<file path="src/rtl/multicycle_control_unit.sv">
// Moore-FSM controller for the 8-bit multicycle CPU datapath.
// Optional: define CU_LOAD_FLAGS_EN so LDA also loads CZN in LD_EX.
module multicycle_control_unit #(
  parameter logic [1:0] OP_ADD = 2'b00,
  parameter logic [1:0] OP_SUB = 2'b01,
  parameter logic [1:0] OP_AND = 2'b10,
  parameter logic [1:0] OP_NOT = 2'b11
) (
  input  logic       clk,
  input  logic       rst,
  input  logic [4:0] DiToCU,
  input  logic [3:0] IrToCU,
  input  logic [2:0] CznToCU,
  output logic       pcInc,
  output logic       pcLoadEn,
  output logic       diLoadEn,
  output logic       irWriteEn,
  output logic       trWriteEn,
  output logic       aRegWriteEn,
  output logic       bRegWriteEn,
  output logic       aluResWriteEn,
  output logic       ldCZN,
  output logic       accumulatorWriteEn,
  output logic       memoryWriteEn,
  output logic       PcOrTR,
  output logic       regOrMem,
  output logic       RegBOr0,
  output logic       RegAOr0,
  output logic [1:0] accAddressSel,
  output logic [1:0] aluOpControl,
  output logic       CC
);

  typedef enum logic [3:0] {
    FETCH  = 4'd0,
    DECODE = 4'd1,
    RD_B   = 4'd2,
    EXEC   = 4'd3,
    WB     = 4'd4,
    LD_RD  = 4'd5,
    LD_EX  = 4'd6,
    LD_WB  = 4'd7,
    ST_A   = 4'd8,
    ST_EX  = 4'd9,
    ST_WR  = 4'd10,
    JUMP   = 4'd11,
    HALT   = 4'd12
  } state_t;

  typedef struct packed {
    logic       pcInc;
    logic       pcLoadEn;
    logic       diLoadEn;
    logic       irWriteEn;
    logic       trWriteEn;
    logic       aRegWriteEn;
    logic       bRegWriteEn;
    logic       aluResWriteEn;
    logic       ldCZN;
    logic       accumulatorWriteEn;
    logic       memoryWriteEn;
    logic       PcOrTR;
    logic       regOrMem;
    logic       RegBOr0;
    logic       RegAOr0;
    logic [1:0] accAddressSel;
    logic [1:0] aluOpControl;
    logic       CC;
  } ctl_t;

  state_t state, nextState;
  ctl_t   ctl, ctlOut;

  logic       memType;
  logic [1:0] memOp;
  logic [2:0] regOp;
  logic       zFlag;
  logic       unusedInputs;

  assign memType = ~IrToCU[3];
  assign memOp   = IrToCU[2:1];
  assign regOp   = IrToCU[2:0];
  assign zFlag   = CznToCU[1];

  // DI contents and C/N only steer the datapath, never the sequencing
  assign unusedInputs = ^{DiToCU, CznToCU[2], CznToCU[0]};

  always_ff @(posedge clk) begin
    if (rst) state <= FETCH;
    else     state <= nextState;
  end

  always_comb begin
    ctl       = '0;
    nextState = FETCH;
    case (state)
      FETCH: begin
        ctl.PcOrTR    = 1'b1;
        ctl.irWriteEn = 1'b1;
        ctl.pcInc     = 1'b1;
        nextState     = DECODE;
      end
      DECODE: begin
        if (memType) begin
          ctl.PcOrTR    = 1'b1;
          ctl.trWriteEn = 1'b1;
          ctl.pcInc     = 1'b1;
          ctl.diLoadEn  = 1'b1;
          case (memOp)
            2'b00:   nextState = LD_RD;
            2'b01:   nextState = ST_A;
            2'b10:   nextState = JUMP;
            default: nextState = zFlag ? JUMP : FETCH;
          endcase
        end else begin
          ctl.accAddressSel = 2'b01;
          ctl.aRegWriteEn   = 1'b1;
          ctl.diLoadEn      = 1'b1;
          case (regOp)
            3'b110:  nextState = FETCH;
            3'b111:  nextState = HALT;
            default: nextState = RD_B;
          endcase
        end
      end
      RD_B: begin
        ctl.accAddressSel = 2'b10;
        ctl.regOrMem      = 1'b1;
        ctl.bRegWriteEn   = 1'b1;
        nextState         = EXEC;
      end
      EXEC: begin
        ctl.aluResWriteEn = 1'b1;
        ctl.ldCZN         = 1'b1;
        ctl.aluOpControl  = OP_ADD;
        case (regOp)
          3'b001: ctl.CC = 1'b1;
          3'b010: ctl.aluOpControl = OP_SUB;
          3'b011: ctl.aluOpControl = OP_AND;
          3'b100: ctl.aluOpControl = OP_NOT;
          3'b101: ctl.RegAOr0 = 1'b1;
          default: ;
        endcase
        nextState = WB;
      end
      WB: begin
        ctl.accAddressSel      = 2'b01;
        ctl.accumulatorWriteEn = 1'b1;
        nextState              = FETCH;
      end
      LD_RD: begin
        ctl.bRegWriteEn = 1'b1;
        nextState       = LD_EX;
      end
      LD_EX: begin
        ctl.aluOpControl  = OP_ADD;
        ctl.RegAOr0       = 1'b1;
        ctl.aluResWriteEn = 1'b1;
`ifdef CU_LOAD_FLAGS_EN
        ctl.ldCZN         = 1'b1;
`else
        ctl.ldCZN         = 1'b0;
`endif
        nextState         = LD_WB;
      end
      LD_WB: begin
        ctl.accumulatorWriteEn = 1'b1;
        nextState              = FETCH;
      end
      ST_A: begin
        ctl.aRegWriteEn = 1'b1;
        nextState       = ST_EX;
      end
      ST_EX: begin
        ctl.aluOpControl  = OP_ADD;
        ctl.RegBOr0       = 1'b1;
        ctl.aluResWriteEn = 1'b1;
        nextState         = ST_WR;
      end
      ST_WR: begin
        ctl.memoryWriteEn = 1'b1;
        nextState         = FETCH;
      end
      JUMP: begin
        ctl.pcLoadEn = 1'b1;
        nextState    = FETCH;
      end
      HALT: nextState = HALT;
      default: nextState = FETCH;
    endcase
  end

  assign ctlOut = rst ? '0 : ctl;

  assign pcInc              = ctlOut.pcInc;
  assign pcLoadEn           = ctlOut.pcLoadEn;
  assign diLoadEn           = ctlOut.diLoadEn;
  assign irWriteEn          = ctlOut.irWriteEn;
  assign trWriteEn          = ctlOut.trWriteEn;
  assign aRegWriteEn        = ctlOut.aRegWriteEn;
  assign bRegWriteEn        = ctlOut.bRegWriteEn;
  assign aluResWriteEn      = ctlOut.aluResWriteEn;
  assign ldCZN              = ctlOut.ldCZN;
  assign accumulatorWriteEn = ctlOut.accumulatorWriteEn;
  assign memoryWriteEn      = ctlOut.memoryWriteEn;
  assign PcOrTR             = ctlOut.PcOrTR;
  assign regOrMem           = ctlOut.regOrMem;
  assign RegBOr0            = ctlOut.RegBOr0;
  assign RegAOr0            = ctlOut.RegAOr0;
  assign accAddressSel      = ctlOut.accAddressSel;
  assign aluOpControl       = ctlOut.aluOpControl;
  assign CC                 = ctlOut.CC;

endmodule

</file>
<file path="config.mk">
export PLATFORM = ihp-sg13g2
export DESIGN_NAME = multicycle_control_unit
export DESIGN_NICKNAME = d
export VERILOG_FILES = /design/src/rtl/multicycle_control_unit.sv
export SDC_FILE = /design/constraint.sdc
export NUM_CORES = 1
export LEC_CHECK = 0
export BUFFER_PORTS_ARGS = -buffer_cell sg13g2_buf_2
export CAP_MARGIN = 30
export CORE_AREA = 24 24 87 90
export CTS_CLUSTER_SIZE = 6
export DETAILED_ROUTE_END_ITERATION = 7
export DIE_AREA = 0 0 111 114
export PLACE_DENSITY = 0.56
export SETUP_SLACK_MARGIN = 0.3
export SLEW_MARGIN = 20
export SYNTH_ARGS = -nofsm -noshare
export SYNTH_HDL_FRONTEND = slang
export SYNTH_SLANG_ARGS = --single-unit
</file>
<file path="constraint.sdc">
create_clock -name clk -period 1 [get_ports clk]
set_clock_uncertainty 0.15 [all_clocks]
set_input_delay 0.2 -clock clk [delete_from_list [all_inputs] [get_ports clk]]
set_output_delay 0.2 -clock clk [all_outputs]
set_load 0.05 [all_outputs]
</file>
### Word level (Yosys, flattened, before mapping)

Index checks and enable logic that the tools add are counted.

* register bits after elaboration: 4
* input bits: 14
* logic and storage cells: 56

* equal/unequal tests: 21
* reductions and logical operators: 5
* mux-type cells: 29

Operators with widths (number)
* $pmux W4 S9: 1
* $eq A4 B4 Y1 const B: 5
* $mux W20: 1
* $mux W1: 17
* $eq A4 B3 Y1 const B: 4
* $eq A3 B3 Y1 const B: 4
* $pmux W2 S3: 2
* $pmux W4 S3: 1
* $eq A4 B2 Y1 const B: 2
* $mux W4: 2
* $pmux W4 S2: 1
* $eq A3 B2 Y1 const B: 2
* $pmux W1 S2: 3
* $eq A4 B1 Y1 const B: 1
* $logic_not A4 Y1: 1
* $reduce_or A2 Y1: 2
* $eq A3 B1 Y1 const B: 1
* $reduce_or A3 Y1: 1
* $eq A2 B1 Y1 const B: 1
* $eq A2 B2 Y1 const B: 1
* $logic_not A2 Y1: 1
* $mux W2: 1

### Depth between registers and ports, before layout

Gate-level depths: netlist of the first run.

* depth in word-level cells: 4
* depth in mapped cells: 5
* gate-level depth less buffers: 4

### Worst setup path after synthesis of the first run

No wires, ideal clock.

* path kind: register to output
* start point: register state[2]
* end point: output CC
* buffers on the path: 0
* path slack: -520 ps
* cell stages (with the launch flop): 5
* data arrival time: 1170 ps
* cells stage by stage: dfrbpq_1 > nor2_1 > nand2b_2 > or2_1 > nor4_1

* cells in the longest elaborated chain, start to end: 3

Ends and longest elaborated chain
* start: declaration: line 71 `state_t state, nextState;`
* start signal: assignment: line 90 `else state <= nextState;`
* $eq A4 B2 Y1: line 96 `case (state)`
* $mux W1: line 96
* $mux W20: line 193 `assign ctlOut = rst ? '0 : ctl;`
* end: declaration: line 31 `output logic CC`

No other way between the ends.

### Final worst setup path of the first run

Ends and elaborated chain as after synthesis.

==> results of run 1 <==
## cell type report
class                           count  share of cell area (%)
Tie cell                            4                    1.25
Multi-Input combinational cell     74                    38.4
Sequential cell                     4                    8.72
Inverter                            5                    1.79
Timing Repair Buffer               80                    48.6
Clock buffer                        3                    1.17
## layout by cell type, fill, tap and decap left out, types with 4 or more instances in the layout
master and count:
nor2_2 5, nand3_1 4, o21ai_1 6, nor4_2 4, tiehi 4, buf_1 36, buf_8 24, a21oi_1 8
dfrbpq_2 4, nor2b_2 5, buf_2 17, nor3_2 6
## power by group through the flow
stage / Combinational [mW] / Clock (mW) / Sequential (mW)
after floorplan: 0.433 / 0 / 0.258
after global placement: 0.483 / 0 / 0.265
after detailed placement: 0.488 / 0 / 0.265
after CTS: 0.709 / 0.100 / 0.267
after global routing: 0.823 / 0.108 / 0.270
final: 0.772 / 0.0966 / 0.268
## kinds of logic (layout without fill, tap and decap cells)
kind of cell / after synthesis / count (layout) / share of synthesized area [%]
simple gates: 50 / 50 / 44.1
compound gates: 22 / 22 / 19.2
buf+inv: 16 / 88 / 16.0
flops: 4 / 4 / 17.3
other cells: 1 / 4 / 0.639
xor+xnor: 1 / 1 / 1.28
mux: 1 / 1 / 1.60
## per-layer routing
| layer | vias to the layer above | track usage (%) |
|---|---|---|
| Metal1 | 481 | - |
| Metal2 | 417 | 11.3 |
| Metal3 | 11 | 5.97 |
| Metal4 | 0 | 0 |
| Metal5 | - | 0 |
## worst register-to-register path: stages (launching register included)
cell and delay (ns):
dfrbpq_2 0.21, buf_1 0.08, buf_2 0.08, nand3b_1 0.12, buf_1 0.10, buf_1 0.06, nand2_1 0.03, a22oi_1 0.07
a21oi_1 0.08
## worst paths after layout
path	startpoint	to	slack [ns]
setup / recovery	state[2]	CC	-0.29
hold / removal	CznToCU[1]	state[0]	0.24
setup reg to reg	state[2]	state[1]	-0.12
hold reg to reg	state[0]	state[2]	0.33
## metrics by stage
stage / instances / worst slack (ns)
CTS: 166 / -0.271
floorplan: 98 / -0.232
global placement: 151 / -0.175
finish: 170 / -0.294
detailed placement: 151 / -0.182
global route: 170 / -0.371
## repair_timing
item,4_1_cts,5_1_grt
hold buffers,0,0
endpoints found under the setup margin,24,24
pin swaps,14,12
endpoints found under the hold margin,0,0
setup buffers,12,4
gates resized for setup,64,10
==> results.tsv, run 1 <==
metric	value	unit
status	complete, but fails checks	
violations	negative setup slack	
area_delta_synth_final	105	%
multi_input_area	896	sq um
ys_seq_area_share	17.3	%
antenna_found_initial	0	
slew_headroom	93.9	%
holdWs	0.244	ns
hold_path_depth	4	
setup-violations-final	23	
coreArea	3800	sq um
finalWorstSetupSlack	-0.294	ns
clk_latency	0.13	ns
fmax	773	MHz
taps	0	
wl_metal3	1500	microns
start_kind	flop	
grt_max_degree	9	
critPathMaxFanout	4	
yosysTopAreaCell	dfrbpq_1	
syn-instance-count	95	
power_per_cell_area	488	nW/um^2
syn_area	1140	sq um
grt_pass1_vias	914	
start_util	29.9	%
cp-end-kind	output pin	
grt_setup_unrepaired	true	
fillers	207	
wirelength	3900	microns
p_clk_share	8.5	%
dieArea	12700	sq um
wl_per_cell	22.9	microns
die_y	114	microns
io_pins	34	
period_needed	1.29	ns
required	0.65	ns
drv_fanout	0	
largest_reg_flops	4	
final_nets	186	
num_antenna_cells	0	
place_area	1660	sq um
tritoncts	done	
metal4_length	88	microns
h-tree-depth	1	
fin_util	61.3	%
combPwrFrac	67.9	%
internal_power	723	uW
top_layer	Metal4	
worst_pin_slew	0.154	ns
worst-path-stages	5	
peakVddDrop	3.10	mV
cts_buffers	3	
p_sw_share	36.4	%
cellLeakagePower	119	nW
ys_types	29	
register_area	203	sq um
arrival	0.94	ns
die_w	111	microns
grt_overflow	0	
clk_path_buf_depth	2	
path_class	flop to output pin	
finalCritPeriodShare	129	%
r2r_cells	8	
crit_family	simple AND/OR/NAND/NOR gates	
vias	909	
first_pass_iters	4	
wl_metal2	2300	microns
fin_setup_tns	-5.14	ns
yosys_most_used_dff	dfrbpq_1	
portBuffers	26	
drive_above_1_share	49.4	%
rows	16	
place_congestion	0.554	
vias_per_cell	5.35	
ys_top_cells_by_area	dfrbpq_1 17%, a21oi_1 8.8%, buf_8 8.3%	
clockRootBuffer	buf_2	
dpl.hpwl	2850	microns
synthTopCellsByCount	11 x a21oi_1, 8 x nor3_1, 7 x nor2b_1	
drv_cap	0	
p_seq_share	23.6	%
grt_first_pass_wirelength	5870	microns
stdcell_area	2330	sq um
grtUsageTotal	4.13	%
hold_viol_final	0	
avgSynthCellArea	12.0	sq um
ys_ff_latch	4	
hp-class	input pin to flop	
ant_nets	0	
drtIter0Drc	41	
p_sw	414	uW
post-synth-top-area-fraction	17.3	%
path_cells	nor2_2 -> nand2b_2 -> or2_1 -> nor4_2 -> buf_8	
power.total	1.14	mW
clk_pin_slew	0.03	ns
drc_errors	0	
slowest_delay	0.20	ns
yosysMostFrequentCell	a21oi_1	
crit_path_top_delay_cell	dfrbpq_2	
slew_viol_final	0	
top_register	state	
top_regs	state x4	
synth_warnings	1	
cts.sinks	4	
critPathBufInv	1	
Note: power is estimated with default switching activity, not from simulation.
==> run 2: changes to the inputs <==
Settings changed: PLACE_DENSITY 0.56 to 0.54.
Clock period 1 ns to 1.4 ns, I/O delays scaled along.
==> results.tsv, run 2 (synthesis gave the netlist of run 1 again) <==
metric	value	unit
tritoncts	done	
setup-violations-final	0	
slowest_delay	0.21	ns
grtUsagemetal4	0	%
wl_metal3	1390	microns
grt_pass1_vias	838	
drv_cap	0	
io_pins	34	
critPathMaxFanout	4	
taps	0	
layout_common_cells	26 x buf_8, 26 x buf_1, 15 x buf_2	
path_class	flop to output pin	
metal2_usage	10.3	%
top_regs	state x4	
hold_viol_final	0	
required	0.97	ns
clk_latency	0.14	ns
critPathBufInv	3	
cellLeakagePower	123	nW
period_needed	1.39	ns
place_area	1470	sq um
metal4_length	25	microns
clk_path_buf_depth	2	
cts.sinks	4	
grtUsageTotal	3.76	%
drc_errors	0	
grt_setup_unrepaired	true	
num_antenna_cells	0	
start_util	29.9	%
grt_overflow	0	
grt_most_used_layer	Metal2	
clk_pin_slew	0.03	ns
gr-usage-metal3	5.40	%
hp-class	flop to flop	
h-tree-depth	1	
finalCritPeriodShare	99.0	%
clockRootBuffer	buf_2	
grt_max_degree	9	
cts_buffers	3	
die_w	111	microns
final_nets	173	
peakVddDrop	1.72	mV
die_y	114	microns
status	finished, final reports clean	
cpMostUsedCell	buf_8	
r2r_slack	0.20	ns
antenna_found_initial	0	
dieArea	12700	sq um
worst_pin_slew	0.148	ns
first_pass_iters	4	
path_cells	buf_1 -> buf_8 -> nand2b_2 -> or3_1 -> a21oi_2 -> buf_8	
wl_per_cell	22.7	microns
rows	16	
arrival	0.96	ns
crit_family	buffers and inverters	
slew_headroom	94.1	%
cp-end-kind	output pin	
top_register	state	
start_kind	flop	
drv_fanout	0	
ctsHoldBuffers	0	
ant_nets	0	
fin_util	57.8	%
largest_reg_flops	4	
vias	843	
portBuffers	26	
crit_path_top_delay_cell	dfrbpq_2	
wl_metal2	2150	microns
area_delta_synth_final	93.6	%
grt_first_pass_wirelength	5250	microns
coreArea	3800	sq um
slew_viol_final	0	
drtIter0Drc	46	
vias_per_cell	5.37	
power_per_cell_area	340	nW/um^2
fmax	722	MHz
place_congestion	0.530	
drive_above_1_share	51.0	%
dpl.hpwl	2570	microns
wirelength	3570	microns
stdcell_area	2200	sq um
==> run 2: final timing paths <==
kind,cells past startpoint,from,endpoint
worst max register to register,8,state[0],state[0]
worst min-delay path,2,state[3],state[3]
worst max-delay path,6,state[0],aluResWriteEn
worst min register to register,2,state[3],state[3]
==> run 2: area by class of cell <==
class,count,area (sq um)
Inverter,5,41.7
Sequential cell,4,203
Fill cell,222,1600
Timing Repair Buffer,67,1020
Multi-Input combinational cell,74,882
Clock buffer,3,27.2
Tie cell,4,29.0
==> run 2: timing repair <==
item | CTS | global route
gates resized for setup | 55 | 27
endpoints found under the setup margin | 24 | 24
pin swaps | 6 | 11
setup buffers | 13 | 8
==> run 2: worst min-delay path, delay by kind of cell (launching register included) <==
| kind | cells | cell delay (ns) |
|---|---|---|
| DFF | 1 | 0.20 |
| buffers and inverters | 1 | 0.08 |
| AOI/OAI and AO/OA | 1 | 0.09 |
==> run 2: per-layer routing <==
layer | vias up | part of all wire, %
Metal2 | 389 | 60
Metal5 | - | 0
Metal4 | 0 | 0.70
Metal1 | 452 | -
Metal3 | 2 | 39
==> run 2: through the flow <==
stage          hold slack [ns]  instances  TNS (ns)  setup WS (ns)  total power, mW
2_1_floorplan            0.214         98         0         0.0265            0.481
5_1_grt                  0.288        157    -0.345        -0.0551            0.791
4_1_cts                  0.263        149         0         0.0247            0.672
3_5_place_dp             0.241        133         0         0.0295            0.500
3_3_place_gp             0.236        133         0         0.0469            0.497
6_report                 0.263        157         0         0.0141            0.748
==> run 2: power by group <==
part	internal, mW	switching [mW]	total, mW
clock	0.0417	0.0285	0.0704
sequential	0.179	0.0165	0.196
combinational	0.247	0.235	0.482
==> run 3: changes to the inputs <==
Clock period 1.4 ns to 1.6 ns, I/O delays scaled along.
==> results.tsv, run 3 (synthesis gave the netlist of run 1 again) <==
metric	value	unit
slowest_delay	0.20	ns
dieArea	12700	sq um
cts_buffers	3	
clk_latency	0.14	ns
final_nets	172	
hold_path_depth	4	
dp.cells	125	
peakVddDrop	1.71	mV
start_kind	flop	
drtIter0Drc	58	
finalCritPeriodShare	87.4	%
status	finished, final reports clean	
antenna_found_initial	0	
slew_viol_final	0	
area_delta_synth_final	86.6	%
coreArea	3800	sq um
power.total	656	uW
arrival	0.93	ns
fmax	715	MHz
r2r_slack	0.41	ns
fin_util	55.7	%
path_cells	nor2b_2 -> buf_2 -> a21oi_2 -> nor4_2 -> buf_8	
power_per_cell_area	310	nW/um^2
num_antenna_cells	0	
crit_path_top_delay_cell	dfrbpq_2	
drive_above_1_share	49.4	%
first_pass_iters	3	
slew_headroom	93.6	%
grt_max_degree	9	
grt_overflow	0	
drv_cap	0	
worst_pin_slew	0.159	ns
critPathLaunch	state[0]	
wirelength	3490	microns
top_register	state	
period_needed	1.40	ns
fillers	213	
h-tree-depth	1	
ctsHoldBuffers	0	
rr_startpoint	state[0]	
clockRootBuffer	buf_2	
grtUsageTotal	3.72	%
vias_per_cell	5.44	
grt_setup_unrepaired	true	
register_area	203	sq um
rows	16	
drv_fanout	0	
critPathMaxFanout	3	
ant_nets	0	
tritoncts	done	
path_class	flop to output pin	
grt_pass1_vias	857	
taps	0	
dpl.hpwl	2490	microns
wl_per_cell	22.4	microns
r2r_end	state[1]	
grt_first_pass_wirelength	5330	microns
top_regs	state x4	
required	1.13	ns
finalWorstSetupSlack	0.202	ns
io_pins	34	
place_congestion	0.530	
fin_setup_tns	0	ns
hp-class	input pin to flop	
largest_reg_flops	4	
drc_errors	0	
clk_pin_slew	0.03	ns
place_ws	0.143	ns
cellLeakagePower	129	nW
cp-end-kind	output pin	
die_y	114	microns
multi_input_area	869	sq um
layout_common_cells	24 x buf_8, 24 x buf_1, 17 x buf_2	
hold_viol_final	0	
die_w	111	microns
r2r_cells	9	
portBuffers	26	
crit_end	accAddressSel[0]	
finalNonFillerCells	156	
cts.sinks	4	
vias	848	
setup-violations-final	0	
start_util	29.9	%
clk_path_buf_depth	2	
-- run 3: area by class of cell --
cell class	count	share of cell area (%)
flip-flops and latches	4	9.59
multi-input cells	74	41.0
inverters	5	1.63
clock buffers	3	1.28
tie cells	4	1.37
repair buffers	66	45.1
-- run 3: metal layers --
| metal | routed length, microns | global-route usage, % | vias to the layer above |
|---|---|---|---|
| Metal4 | 24 | 0 | 0 |
| Metal2 | 2130 | 10.1 | 391 |
| Metal1 | - | - | 451 |
| Metal5 | 0 | 0 | - |
| Metal3 | 1340 | 5.40 | 6 |
-- run 3: worst min path at each step --
| stage | slack [ns] | startpoint | end |
|---|---|---|---|
| floorplan | 0.22 | state[3] | state[2] |
| global placement | 0.32 | state[3] | state[0] |
| detailed placement | 0.32 | state[3] | state[0] |
| CTS | 0.24 | state[3] | state[2] |
| global route | 0.27 | rst | state[1] |
| finish | 0.26 | rst | state[0] |
-- run 3: power breakdown --
part,switching [mW],internal (mW)
sequential,0.0132,0.157
combinational,0.205,0.218
clock,0.0263,0.0366
-- run 3: what timing repair did --
item                                    in CTS  in global routing
endpoints found under the setup margin      20                 21
setup buffers                               18                 10
cloned                                       0                  0
resized for setup                           61                 22
pin swaps                                    6                 10
-- run 3: through the flow --
step,area [sq um],hold slack [ns]
global placement,1400,0.318
finish,2120,0.263
global route,2120,0.268
CTS,1920,0.239
detailed placement,1400,0.319
floorplan,1290,0.217
-- run 3: worst max-delay path, delay by kind of cell (launching register included) --
family	cells	cell delay [ns]
AOI/OAI and AO/OA	1	0.06
buffers and inverters	2	0.23
DFF	1	0.20
and+or+nand+nor	2	0.29
